$ cat config.mk
export PLATFORM = asap7
export DESIGN_NAME = fsm_pseq_sequencer
export DESIGN_NICKNAME = d
export VERILOG_FILES = /design/src/rtl/fsm_pseq_sequencer.sv
export SDC_FILE = /design/constraint.sdc
export NUM_CORES = 1
export LEC_CHECK = 0
export ABC_AREA = 1
export BUFFER_PORTS_ARGS = -buffer_cell BUFx4_ASAP7_75t_R
export CAP_MARGIN = 40
export CORE_AREA = 1 1 10.2 10.4
export CORNER = BC
export CTS_CLUSTER_SIZE = 20
export DETAILED_ROUTE_END_ITERATION = 8
export DIE_AREA = 0 0 11.2 11.4
export PLACE_DENSITY = 0.7
export SLEW_MARGIN = 0
export SYNTH_ARGS = -nofsm -noshare
export SYNTH_HDL_FRONTEND = slang
export SYNTH_SLANG_ARGS = --single-unit
$ cat constraint.sdc
# times in ps, capacitances in fF
create_clock -name clk -period 330 [get_ports clk]
set_clock_uncertainty 15 [all_clocks]
set_input_delay 66 -clock clk [delete_from_list [all_inputs] [get_ports clk]]
set_output_delay 66 -clock clk [all_outputs]
set_load 0.5 [all_outputs]
$ cat src/rtl/fsm_pseq_sequencer.sv
// Parametrised linear control sequencer: per-state advance, reverse step, direct load,
// and per-visit dwell counting with a one-shot timeout.
module fsm_pseq_sequencer #(
    parameter int NS   = 16,
    parameter bit WRAP = 1'b1,
    parameter int DW   = 16,
    localparam int W   = $clog2(NS)
) (
    input  logic          clk,
    input  logic          rst,
    input  logic [NS-1:0] adv,
    input  logic          bck,
    input  logic          jmp,
    input  logic [W-1:0]  jmp_st,
    input  logic [DW-1:0] tmo_lim,
    output logic [W-1:0]  st,
    output logic [NS-1:0] st_oh,
    output logic          entry,
    output logic [DW-1:0] dwell,
    output logic          tmo,
    output logic          jerr,
    output logic          last
);

    typedef enum logic [2:0] {K_HOLD, K_RESYNC, K_LOAD, K_FWD, K_BACK} step_e;

    localparam logic [W:0]   NS_V  = (W+1)'(NS);
    localparam logic [W-1:0] LST_V = W'(NS - 1);

    step_e         kind;
    logic [W-1:0]  st_nxt;
    logic          trans;
    logic          st_bad;
    logic          jok;
    logic          fired;

    assign st_bad = {1'b0, st} >= NS_V;
    assign jok    = {1'b0, jmp_st} < NS_V;
    assign last   = (st == LST_V);

    for (genvar i = 0; i < NS; i++) begin : g_oh
        assign st_oh[i] = (st == W'(i));
    end

    // End-of-range holds under WRAP=0 stay K_HOLD so they never count as a transition.
    always_comb begin
        kind   = K_HOLD;
        st_nxt = st;
        trans  = 1'b0;
        if (st_bad)
            kind = K_RESYNC;
        else if (jmp && jok)
            kind = K_LOAD;
        else if (adv[st]) begin
            if (!last || WRAP) kind = K_FWD;
        end else if (bck) begin
            if (st != '0 || WRAP) kind = K_BACK;
        end

        case (kind)
            K_RESYNC: begin st_nxt = '0;                             trans = 1'b1; end
            K_LOAD:   begin st_nxt = jmp_st;                         trans = 1'b1; end
            K_FWD:    begin st_nxt = last ? '0 : st + W'(1);         trans = 1'b1; end
            K_BACK:   begin st_nxt = (st == '0) ? LST_V : st - W'(1); trans = 1'b1; end
            default:  begin st_nxt = st;                             trans = 1'b0; end
        endcase
    end

    always_ff @(posedge clk or posedge rst) begin
        if (rst) begin
            st    <= '0;
            entry <= 1'b0;
            dwell <= '0;
            tmo   <= 1'b0;
            jerr  <= 1'b0;
            fired <= 1'b0;
        end else begin
            st    <= st_nxt;
            entry <= trans;
            jerr  <= jmp && !jok;
            if (trans) begin
                dwell <= '0;
                tmo   <= 1'b0;
                fired <= 1'b0;
            end else begin
                if (dwell != '1) dwell <= dwell + DW'(1);
                // fired keeps a lowered tmo_lim from re-triggering within the same visit
                if (tmo_lim != '0 && !fired && dwell == tmo_lim - DW'(1)) begin
                    tmo   <= 1'b1;
                    fired <= 1'b1;
                end else begin
                    tmo   <= 1'b0;
                end
            end
        end
    end

endmodule
==> run_summary.xml, run 1 <==
<?xml version="1.0" encoding="UTF-8"?>
<metrics>
  <group name="status">
    <metric name="status" unit="">complete, no violations</metric>
  </group>
  <group name="pwr">
    <metric name="max_vdd_drop" unit="mV">3.50</metric>
    <metric name="static-leakage-power" unit="nW">27.6</metric>
    <metric name="p_per_area" unit="nW/um^2">11600</metric>
  </group>
  <group name="finish">
    <metric name="drive_above_1_share" unit="">0.415</metric>
    <metric name="register_area" unit="sq um">8.72</metric>
    <metric name="mostFrequentLayoutCells" unit="">BUFx4_ASAP7_75t_R (78), NAND2x1_ASAP7_75t_R (42), NOR2x1_ASAP7_75t_R (38)</metric>
    <metric name="insertedDiodeCount" unit="">0</metric>
    <metric name="num-nets-final" unit="">436</metric>
    <metric name="mostFrequentLayoutCell" unit="">BUFx4_ASAP7_75t_R</metric>
    <metric name="areaGrowthSynthToFinish" unit="%">28.3</metric>
    <metric name="filler_cells" unit="">484</metric>
    <metric name="multi_input_area" unit="sq um">24.4</metric>
    <metric name="layout.core_utilization" unit="">0.561</metric>
  </group>
  <group name="sta">
    <metric name="finalSetupViolCount" unit="">0</metric>
    <metric name="hold_violations" unit="">0</metric>
    <metric name="fmax" unit="MHz">3590</metric>
    <metric name="slew_headroom" unit="">0.563</metric>
    <metric name="setup_repair_after_global_routing_missed_its_margin" unit="">false</metric>
    <metric name="setup_tns" unit="ps">0</metric>
    <metric name="final.period_utilization" unit="">0.844</metric>
    <metric name="timing_max_transition_violations_final" unit="">0</metric>
    <metric name="max_slew.worst_pin.slew" unit="ps">140</metric>
    <metric name="period_needed" unit="ps">278</metric>
  </group>
  <group name="drt">
    <metric name="wl_per_cell" unit="um">1.51</metric>
    <metric name="route.detailed.drc" unit="">0</metric>
    <metric name="drtIter0Drc" unit="">47</metric>
    <metric name="post_drt_via_cell_ratio" unit="">5.65</metric>
    <metric name="wirelength" unit="um">699</metric>
    <metric name="detailedRoute.firstPassIterationCount" unit="">2</metric>
    <metric name="detailroute.via_count" unit="">2617</metric>
    <metric name="remaining_antenna_violation_count" unit="">0</metric>
  </group>
  <group name="placed_design">
    <metric name="hpwlAfterDp" unit="um">623</metric>
    <metric name="io_buffers" unit="">78</metric>
    <metric name="finalWeightedCongestion" unit="">0.536</metric>
  </group>
  <group name="die">
    <metric name="design.core.area" unit="sq um">83.8</metric>
    <metric name="design.die.area" unit="sq um">128</metric>
    <metric name="initial_core_utilization" unit="">0.437</metric>
    <metric name="die_x" unit="um">11.2</metric>
    <metric name="fp.dieH" unit="um">11.4</metric>
    <metric name="core.rowCount" unit="">34</metric>
    <metric name="ports_placed_on_the_boundary" unit="">80</metric>
  </group>
  <group name="clock_tree">
    <metric name="post_cts_resized" unit="">0</metric>
    <metric name="cts_post_setup_buffers_inserted" unit="">0</metric>
    <metric name="cts-buffers-inserted" unit="">3</metric>
    <metric name="clock_path_buffers" unit="">2</metric>
    <metric name="cts_hold_buffers" unit="">0</metric>
    <metric name="clk_pin_slew_worst_paths" unit="ps">26</metric>
    <metric name="cts_tree" unit="">built</metric>
    <metric name="clock_sink_count" unit="">23</metric>
    <metric name="clock_tree.htree_level_count" unit="">1</metric>
    <metric name="clock_latency" unit="ps">36</metric>
    <metric name="clk_root_buffer_cell" unit="">BUFx2_ASAP7_75t_R</metric>
  </group>
  <group name="logic_synthesis">
    <metric name="proportion_of_synthesized_chip_area_in_sequential_cells" unit="">0.238</metric>
    <metric name="yosys_register_bits" unit="">23</metric>
    <metric name="yosysUniqueCellTypes" unit="">32</metric>
    <metric name="syn-instance-count" unit="">298</metric>
    <metric name="total_number_of_yosys_warnings" unit="">1</metric>
    <metric name="postSynthAreaPerCell" unit="sq um">0.123</metric>
    <metric name="netlist_area" unit="sq um">36.6</metric>
  </group>
  <group name="global_route">
    <metric name="grt_pass1_vias" unit="">2685</metric>
    <metric name="global_route.overflow_total" unit="">0</metric>
    <metric name="grt.total_usage" unit="">0.0700</metric>
    <metric name="global_route_wire_length_before_repair" unit="mm">1.20</metric>
    <metric name="grt_start_max_net_pins" unit="">24</metric>
  </group>
  <group name="critical_path">
    <metric name="critPathMaxFanout" unit="">8</metric>
    <metric name="cp_data_required_time" unit="ps">249</metric>
    <metric name="start_to_end_type_of_the_worst_setup_path" unit="">reg2out</metric>
    <metric name="start_kind" unit="">flip-flop</metric>
    <metric name="crit_path_end_kind" unit="">output port</metric>
    <metric name="worst-endpoint-arrival" unit="ps">197</metric>
  </group>
  <group name="flow_run">
    <metric name="cap_violations" unit="">0</metric>
  </group>
  <group name="worst_hold_path">
    <metric name="hp-class" unit="">in2reg</metric>
  </group>
</metrics>
[worst max-delay path: stages, from the launching register on]
cell and delay, ps:
DFFASRHQNx1_ASAP7_75t_R 72, NOR2x2_ASAP7_75t_R 29, INVx1_ASAP7_75t_R 27, NOR2x1_ASAP7_75t_R 13, BUFx4_ASAP7_75t_R 21
[cell type report]
class                           instances  share of cell area
Tie cell                               24              0.0223
Clock buffer                            4             0.00620
Tap cell                               68              0.0422
Inverter                               49              0.0533
Multi-Input combinational cell        216               0.519
Timing Repair Buffer                   79               0.171
Sequential cell                        23               0.185
[report_power, final]
group | leakage [nW] | switching, W | internal, W | total (W)
Sequential | 2.39 | 0.0000336 | 0.0000872 | 0.000121
Clock | 0.174 | 0.0000305 | 0.0000163 | 0.0000468
Combinational | 25.0 | 0.000204 | 0.000173 | 0.000378
Total | 27.6 | 0.000268 | 0.000277 | 0.000546
[kinds of logic after synthesis]
kind of cell,synth area share
flops,0.238
compound gates,0.146
buf+inv,0.0931
other cells,0.00239
xor+xnor,0.123
simple gates,0.398
[synth_stat cells (all sizes together)]
cell type	count	area, sq um
AOI22	1	0.146
AO21	9	0.787
AND3	11	0.962
NAND2	50	4.84
NOR2	47	4.64
XOR2	23	3.69
INV	49	2.51
OR2	3	0.262
TIELO	1	0.0437
NOR3	6	0.962
OA21	2	0.204
DFFASRHQN	23	8.72
NAND3	7	1.39
AND2	17	1.55
BUF	8	0.904
XNOR2	5	0.802
AOI21	20	2.33
TIEHI	1	0.0437
AOI211	1	0.175
OAI22	2	0.292
OAI21	12	1.40
[metal layers]
| layer | vias up | wire, um | track usage |
|---|---|---|---|
| M7 | - | 0 | 0 |
| M6 | 0 | 0 | 0 |
| M5 | 0 | 48 | 0.0283 |
| M4 | 50 | 53 | 0.0238 |
| M3 | 128 | 337 | 0.142 |
| M2 | 1362 | 259 | 0.147 |
| M1 | 1077 | - | - |
[stage by stage]
stage	cells	setup WS [ps]	total power [W]	hold slack [ps]	cell area, sq um
global placement	459	63.4	0.000502	32.3	46.7
CTS	463	51.0	0.000550	30.7	47.0
global route	463	41.2	0.000571	29.5	47.0
detailed placement	459	61.8	0.000503	32.8	46.7
finish	463	51.6	0.000546	31.5	47.0
floorplan	320	77.6	0.000410	30.0	37.6
[state kept, by name (all words and copies together), names as in the netlist]
register	flops
dwell	16
st	4
entry	1
fired	1
tmo	1
[final timing paths]
kind	cells after the start	to	slack, ps	start
worst max-delay path	4	st_oh[15]	52	st[1]
worst min-delay path	3	st[3]	32	jmp_st[3]
worst max register to register	10	st[3]	59	st[2]
worst min register to register	1	dwell[15]	34	dwell[15]
max in group asynchronous	2	dwell[1]	224	rst
min in group asynchronous	2	st[2]	50	rst
Note: power is estimated with default switching activity, not from simulation.
==> inputs of run 2 (changes only) <==
--- a/config.mk
+++ b/config.mk
@@ -13,7 +13,7 @@
 export CTS_CLUSTER_SIZE = 20
 export DETAILED_ROUTE_END_ITERATION = 8
 export DIE_AREA = 0 0 11.2 11.4
-export PLACE_DENSITY = 0.7
+export PLACE_DENSITY = 0.72
 export SLEW_MARGIN = 0
 export SYNTH_ARGS = -nofsm -noshare
 export SYNTH_HDL_FRONTEND = slang
==> constraint.sdc (replaced) <==
# times in ps, capacitances in fF
create_clock -name clk -period 250 [get_ports clk]
set_clock_uncertainty 15 [all_clocks]
set_input_delay 50 -clock clk [delete_from_list [all_inputs] [get_ports clk]]
set_output_delay 50 -clock clk [all_outputs]
set_load 0.5 [all_outputs]
==> run_summary.xml, run 2 (synthesis results as in run 1) <==
<?xml version="1.0" encoding="UTF-8"?>
<metrics>
  <group name="clock_tree">
    <metric name="cts-buffers-inserted" unit="">3</metric>
    <metric name="clock_latency" unit="ps">36</metric>
    <metric name="clock_sink_count" unit="">23</metric>
    <metric name="clock_path_buffers" unit="">2</metric>
    <metric name="clk_pin_slew_worst_paths" unit="ps">30</metric>
    <metric name="cts_hold_buffers" unit="">0</metric>
    <metric name="cts_tree" unit="">built</metric>
    <metric name="clk_root_buffer_cell" unit="">BUFx2_ASAP7_75t_R</metric>
    <metric name="clock_tree.htree_level_count" unit="">1</metric>
  </group>
  <group name="drt">
    <metric name="post_drt_via_cell_ratio" unit="">5.49</metric>
    <metric name="wirelength" unit="um">711</metric>
    <metric name="detailedRoute.firstPassIterationCount" unit="">4</metric>
    <metric name="m3_length" unit="um">342</metric>
    <metric name="route.detailed.drc" unit="">0</metric>
    <metric name="wl_per_cell" unit="um">1.46</metric>
    <metric name="m2_length" unit="um">249</metric>
    <metric name="detailroute.via_count" unit="">2666</metric>
    <metric name="remaining_antenna_violation_count" unit="">0</metric>
    <metric name="drtIter0Drc" unit="">15</metric>
    <metric name="m4RoutedLength" unit="um">80</metric>
  </group>
  <group name="critical_path">
    <metric name="worst-endpoint-arrival" unit="ps">250</metric>
    <metric name="crit_path_end_kind" unit="">flip-flop</metric>
    <metric name="start_to_end_type_of_the_worst_setup_path" unit="">reg2reg</metric>
    <metric name="cp_data_required_time" unit="ps">258</metric>
    <metric name="critPathMaxFanout" unit="">8</metric>
    <metric name="start_kind" unit="">flip-flop</metric>
  </group>
  <group name="finish">
    <metric name="num-nets-final" unit="">459</metric>
    <metric name="filler_cells" unit="">457</metric>
    <metric name="insertedDiodeCount" unit="">0</metric>
    <metric name="mostFrequentLayoutCell" unit="">BUFx4_ASAP7_75t_R</metric>
    <metric name="finalNonFillerCells" unit="">486</metric>
    <metric name="mostFrequentLayoutCells" unit="">BUFx4_ASAP7_75t_R (78), NAND2x1_ASAP7_75t_R (41), INVx1_ASAP7_75t_R (37), NOR2x1_ASAP7_75t_R (37)</metric>
    <metric name="areaGrowthSynthToFinish" unit="%">35.0</metric>
    <metric name="registers.top_by_ff_count" unit="">dwell</metric>
    <metric name="top_regs" unit="">dwell: 16 flops, st: 4 flops</metric>
    <metric name="flip_flop_count_of_the_largest_register_after_layout" unit="">16</metric>
    <metric name="layout.core_utilization" unit="">0.590</metric>
    <metric name="drive_above_1_share" unit="">0.452</metric>
  </group>
  <group name="placed_design">
    <metric name="dpl.cell_count" unit="">474</metric>
    <metric name="finalWeightedCongestion" unit="">0.530</metric>
    <metric name="io_buffers" unit="">78</metric>
    <metric name="hpwlAfterDp" unit="um">626</metric>
  </group>
  <group name="sta">
    <metric name="timing_max_transition_violations_final" unit="">0</metric>
    <metric name="hold_violations" unit="">0</metric>
    <metric name="fmax" unit="MHz">4140</metric>
    <metric name="period_needed" unit="ps">241</metric>
    <metric name="finalSetupViolCount" unit="">0</metric>
    <metric name="max_slew.worst_pin.slew" unit="ps">144</metric>
    <metric name="slew_headroom" unit="">0.549</metric>
    <metric name="final.period_utilization" unit="">0.966</metric>
  </group>
  <group name="global_route">
    <metric name="grt.total_usage" unit="">0.0700</metric>
    <metric name="global_route_wire_length_before_repair" unit="mm">1.20</metric>
    <metric name="global_route.overflow_total" unit="">0</metric>
    <metric name="grt_start_max_net_pins" unit="">24</metric>
    <metric name="grt_pass1_vias" unit="">2751</metric>
  </group>
  <group name="pwr">
    <metric name="switching_share" unit="">0.461</metric>
    <metric name="power.total" unit="W">0.000809</metric>
    <metric name="static-leakage-power" unit="nW">30.8</metric>
    <metric name="seqPwrFrac" unit="">0.159</metric>
    <metric name="power.share.combinational" unit="">0.735</metric>
    <metric name="internal_power" unit="W">0.000436</metric>
    <metric name="p_per_area" unit="nW/um^2">16400</metric>
    <metric name="clock_power_share" unit="">0.106</metric>
    <metric name="max_vdd_drop" unit="mV">5.26</metric>
    <metric name="switchingPower" unit="W">0.000373</metric>
  </group>
  <group name="die">
    <metric name="fp.dieH" unit="um">11.4</metric>
    <metric name="core.rowCount" unit="">34</metric>
    <metric name="design.die.area" unit="sq um">128</metric>
    <metric name="die_x" unit="um">11.2</metric>
    <metric name="ports_placed_on_the_boundary" unit="">80</metric>
    <metric name="initial_core_utilization" unit="">0.437</metric>
    <metric name="design.core.area" unit="sq um">83.8</metric>
  </group>
  <group name="flow_run">
    <metric name="cap_violations" unit="">0</metric>
  </group>
  <group name="status">
    <metric name="status" unit="">complete, no violations</metric>
  </group>
  <group name="worst_hold_path">
    <metric name="hp-class" unit="">in2reg</metric>
  </group>
</metrics>
run 2: changes by cell type in the layout (fill, tap and decap cells not counted):
cell,previous run,this run
BUFx2_ASAP7_75t_R,4,3
BUFx12_ASAP7_75t_R,0,1
BUFx4f_ASAP7_75t_R,0,1
BUFx3_ASAP7_75t_R,1,21
NOR2x1_ASAP7_75t_R,38,37
BUFx6f_ASAP7_75t_R,0,2
NOR2x2_ASAP7_75t_R,9,10
NAND2x2_ASAP7_75t_R,8,9
NAND2x1_ASAP7_75t_R,42,41
run 2: area by class of cell:
class / count / area, sq um / area share
multi-input cells: 216 / 24.5 / 0.496
tie cells: 24 / 1.05 / 0.0212
well taps: 68 / 1.98 / 0.0401
clock buffers: 4 / 0.452 / 0.00914
repair buffers: 102 / 10.2 / 0.206
flip-flops and latches: 23 / 8.72 / 0.176
inverters: 49 / 2.51 / 0.0507
run 2: per-stage QoR:
stage	hold WS (ps)	area (sq um)	TNS [ps]	worst slack, ps
final	13.1	49.5	0	8.51
after global routing	10.0	49.5	-0.253	-0.253
after CTS	12.4	48.6	0	0.0293
after detailed placement	32.8	48.1	0	5.65
after global placement	32.2	48.1	0	6.59
after floorplan	30.0	37.6	0	0.718
run 2: worst paths after layout:
path	start	end	slack (ps)	depth (start not counted)
max in group asynchronous	rst	dwell[4]	160	2
worst max-delay path	st[0]	st[3]	9	11
worst min register to register	dwell[15]	dwell[15]	33	1
worst min-delay path	jmp_st[3]	st[3]	13	3
min in group asynchronous	rst	st[0]	34	2
worst max register to register	st[0]	st[3]	9	11
run 2: critical path: stages, from the launching register on:
cell and delay [ps]:
DFFASRHQNx1_ASAP7_75t_R 44, BUFx3_ASAP7_75t_R 22, AND2x4_ASAP7_75t_R 21, INVx2_ASAP7_75t_R 15
OAI21x1_ASAP7_75t_R 11, NOR3x1_ASAP7_75t_R 12, NOR2x1_ASAP7_75t_R 14, NAND2x2_ASAP7_75t_R 17
NAND3x2_ASAP7_75t_R 17, INVx3_ASAP7_75t_R 16, NAND2x1_ASAP7_75t_R 10, NAND3x1_ASAP7_75t_R 12
run 2: layer usage:
metal,vias to the layer above,GRT usage,share of wire
M1,1123,-,-
M2,1359,0.146,0.35
M3,141,0.140,0.48
M4,43,0.0292,0.11
M5,0,0.0268,0.055
M6,0,0,0
M7,-,0,0
run 2: repair_timing:
action,in CTS,in global routing
setup buffers,0,8
resized for setup,0,3
hold endpoints to repair,0,0
setup endpoints to repair,0,24
run 2: power groups by stage:
stage | Combinational (W) | Sequential [W] | Clock [W]
2_1_floorplan | 0.000409 | 0.000132 | 0
3_3_place_gp | 0.000571 | 0.000134 | 0
3_5_place_dp | 0.000574 | 0.000134 | 0
4_1_cts | 0.000576 | 0.000131 | 0.0000869
5_1_grt | 0.000621 | 0.000130 | 0.0000910
6_report | 0.000595 | 0.000129 | 0.0000856
==> inputs of run 3 (changes only) <==
--- a/config.mk
+++ b/config.mk
@@ -6,10 +6,11 @@
 export NUM_CORES = 1
 export LEC_CHECK = 0
 export ABC_AREA = 1
-export BUFFER_PORTS_ARGS = -buffer_cell BUFx4_ASAP7_75t_R
+export BUFFER_PORTS_ARGS = -buffer_cell BUFx2_ASAP7_75t_R
 export CAP_MARGIN = 40
 export CORE_AREA = 1 1 10.2 10.4
 export CORNER = BC
+export CTS_BUF_LIST = BUFx8_ASAP7_75t_R
 export CTS_CLUSTER_SIZE = 20
 export DETAILED_ROUTE_END_ITERATION = 8
 export DIE_AREA = 0 0 11.2 11.4
==> run_summary.xml, run 3 (synthesis results as in run 1) <==
<?xml version="1.0" encoding="UTF-8"?>
<metrics>
  <group name="sta">
    <metric name="finalSetupViolCount" unit="">0</metric>
    <metric name="period_needed" unit="ps">243</metric>
    <metric name="hold_violations" unit="">0</metric>
    <metric name="slew_headroom" unit="">0.573</metric>
    <metric name="timing_max_transition_violations_final" unit="">0</metric>
    <metric name="fmax" unit="MHz">4110</metric>
    <metric name="max_slew.worst_pin.slew" unit="ps">137</metric>
    <metric name="final.period_utilization" unit="">0.973</metric>
  </group>
  <group name="placed_design">
    <metric name="finalWeightedCongestion" unit="">0.532</metric>
    <metric name="io_buffers" unit="">78</metric>
    <metric name="hpwlAfterDp" unit="um">594</metric>
    <metric name="dpl.cell_count" unit="">471</metric>
  </group>
  <group name="clock_tree">
    <metric name="clock_path_buffers" unit="">2</metric>
    <metric name="cts-buffers-inserted" unit="">3</metric>
    <metric name="cts_tree" unit="">built</metric>
    <metric name="clk_pin_slew_worst_paths" unit="ps">12</metric>
    <metric name="clock_tree.htree_level_count" unit="">1</metric>
    <metric name="clk_root_buffer_cell" unit="">BUFx8_ASAP7_75t_R</metric>
    <metric name="clock_sink_count" unit="">23</metric>
    <metric name="clock_latency" unit="ps">34</metric>
  </group>
  <group name="critical_path">
    <metric name="start_kind" unit="">flip-flop</metric>
    <metric name="worst-endpoint-arrival" unit="ps">257</metric>
    <metric name="cp_data_required_time" unit="ps">264</metric>
    <metric name="reg2reg_setup_slack" unit="ps">7</metric>
    <metric name="start_to_end_type_of_the_worst_setup_path" unit="">reg2reg</metric>
    <metric name="critPathMaxFanout" unit="">14</metric>
    <metric name="crit_path_end_kind" unit="">flip-flop</metric>
  </group>
  <group name="drt">
    <metric name="route.detailed.drc" unit="">0</metric>
    <metric name="drtIter0Drc" unit="">54</metric>
    <metric name="detailroute.via_count" unit="">2689</metric>
    <metric name="wirelength" unit="um">670</metric>
    <metric name="remaining_antenna_violation_count" unit="">0</metric>
    <metric name="post_drt_via_cell_ratio" unit="">5.56</metric>
    <metric name="detailedRoute.firstPassIterationCount" unit="">4</metric>
    <metric name="wl_per_cell" unit="um">1.38</metric>
  </group>
  <group name="die">
    <metric name="ports_placed_on_the_boundary" unit="">80</metric>
    <metric name="design.die.area" unit="sq um">128</metric>
    <metric name="fp.dieH" unit="um">11.4</metric>
    <metric name="design.core.area" unit="sq um">83.8</metric>
    <metric name="die_x" unit="um">11.2</metric>
    <metric name="core.rowCount" unit="">34</metric>
    <metric name="initial_core_utilization" unit="">0.437</metric>
  </group>
  <group name="status">
    <metric name="status" unit="">complete, no violations</metric>
  </group>
  <group name="finish">
    <metric name="flip_flop_count_of_the_largest_register_after_layout" unit="">16</metric>
    <metric name="layout.core_utilization" unit="">0.561</metric>
    <metric name="mostFrequentLayoutCell" unit="">BUFx2_ASAP7_75t_R</metric>
    <metric name="drive_above_1_share" unit="">0.442</metric>
    <metric name="insertedDiodeCount" unit="">0</metric>
    <metric name="areaGrowthSynthToFinish" unit="%">28.2</metric>
    <metric name="mostFrequentLayoutCells" unit="">BUFx2_ASAP7_75t_R (78), NAND2x1_ASAP7_75t_R (42), INVx1_ASAP7_75t_R (38), NOR2x1_ASAP7_75t_R (38)</metric>
    <metric name="top_regs" unit="">dwell: 16 flops, st: 4 flops</metric>
    <metric name="finalNonFillerCells" unit="">484</metric>
    <metric name="num-nets-final" unit="">457</metric>
    <metric name="registers.top_by_ff_count" unit="">dwell</metric>
  </group>
  <group name="global_route">
    <metric name="grt_start_max_net_pins" unit="">24</metric>
    <metric name="global_route.overflow_total" unit="">0</metric>
    <metric name="global_route_wire_length_before_repair" unit="mm">1.15</metric>
    <metric name="grt.total_usage" unit="">0.0666</metric>
    <metric name="grt_pass1_vias" unit="">2742</metric>
  </group>
  <group name="pwr">
    <metric name="p_per_area" unit="nW/um^2">16100</metric>
    <metric name="static-leakage-power" unit="nW">27.8</metric>
    <metric name="max_vdd_drop" unit="mV">4.36</metric>
  </group>
  <group name="flow_run">
    <metric name="cap_violations" unit="">0</metric>
  </group>
  <group name="worst_hold_path">
    <metric name="hp-class" unit="">in2reg</metric>
  </group>
</metrics>
[run 3: cell types whose count changed in the layout (fill, tap and decap cells not counted), sizes merged]
cell | before | now
BUF | 106 | 103
INV | 49 | 50
[run 3: final timing paths]
check	from	endpoint	cells past startpoint
setup / recovery	dwell[1]	dwell[6]	12
hold / removal	jmp_st[3]	st[3]	3
setup reg to reg	dwell[1]	dwell[6]	12
hold reg to reg	dwell[15]	dwell[15]	1
max in group asynchronous	rst	dwell[11]	2
min in group asynchronous	rst	st[0]	2
[run 3: layout make-up]
class,count,area [sq um]
Timing Repair Buffer,100,7.73
Sequential cell,23,8.72
Tie cell,24,1.05
Fill cell,481,36.8
Multi-Input combinational cell,216,24.4
Inverter,49,2.51
Tap cell,68,1.98
Clock buffer,3,0.525
Clock inverter,1,0.0437
[run 3: worst max-delay path, stage by stage, from the launching register on]
cell and delay [ps]:
DFFASRHQNx1_ASAP7_75t_R 48, NOR2x2_ASAP7_75t_R 16, NAND2x2_ASAP7_75t_R 15, NOR2x2_ASAP7_75t_R 12
NAND2x2_ASAP7_75t_R 12, NOR2x2_ASAP7_75t_R 11, NAND2x2_ASAP7_75t_R 13, NOR2x2_ASAP7_75t_R 11
NAND2x2_ASAP7_75t_R 15, NOR2x2_ASAP7_75t_R 15, NAND3x2_ASAP7_75t_R 16, BUFx6f_ASAP7_75t_R 19
AOI21x1_ASAP7_75t_R 9
[run 3: stage by stage]
stage / hold slack, ps / total power, W / instance area [sq um] / setup TNS, ps / setup slack [ps]
3_5_place_dp: 32.6 / 0.000649 / 45.5 / 0 / 4.21
3_3_place_gp: 31.8 / 0.000648 / 45.5 / 0 / 4.44
4_1_cts: 13.5 / 0.000749 / 46.1 / 0 / 1.03
5_1_grt: 12.7 / 0.000789 / 47.0 / -0.265 / -0.230
6_report: 13.7 / 0.000758 / 47.0 / 0 / 6.80
2_1_floorplan: 30.0 / 0.000541 / 37.6 / 0 / 0.718
[run 3: per-layer routing]
metal,vias up,track usage,wire length (um)
M5,0,0.0277,40
M4,43,0.0273,66
M6,0,0,0
M1,1119,-,-
M2,1395,0.136,245
M3,132,0.134,318
M7,-,0,0
[run 3: power by group]
part / internal, W / switching [W] / total (W)
registers: 0.000116 / 0.0000192 / 0.000135
logic: 0.000222 / 0.000302 / 0.000525
clock network: 0.0000555 / 0.0000423 / 0.0000978
[run 3: repair_timing]
action / in CTS / in global routing
hold buffers: 0 / 0
gates resized for setup: 0 / 0
setup endpoints to repair: 0 / 24
setup buffers: 0 / 9
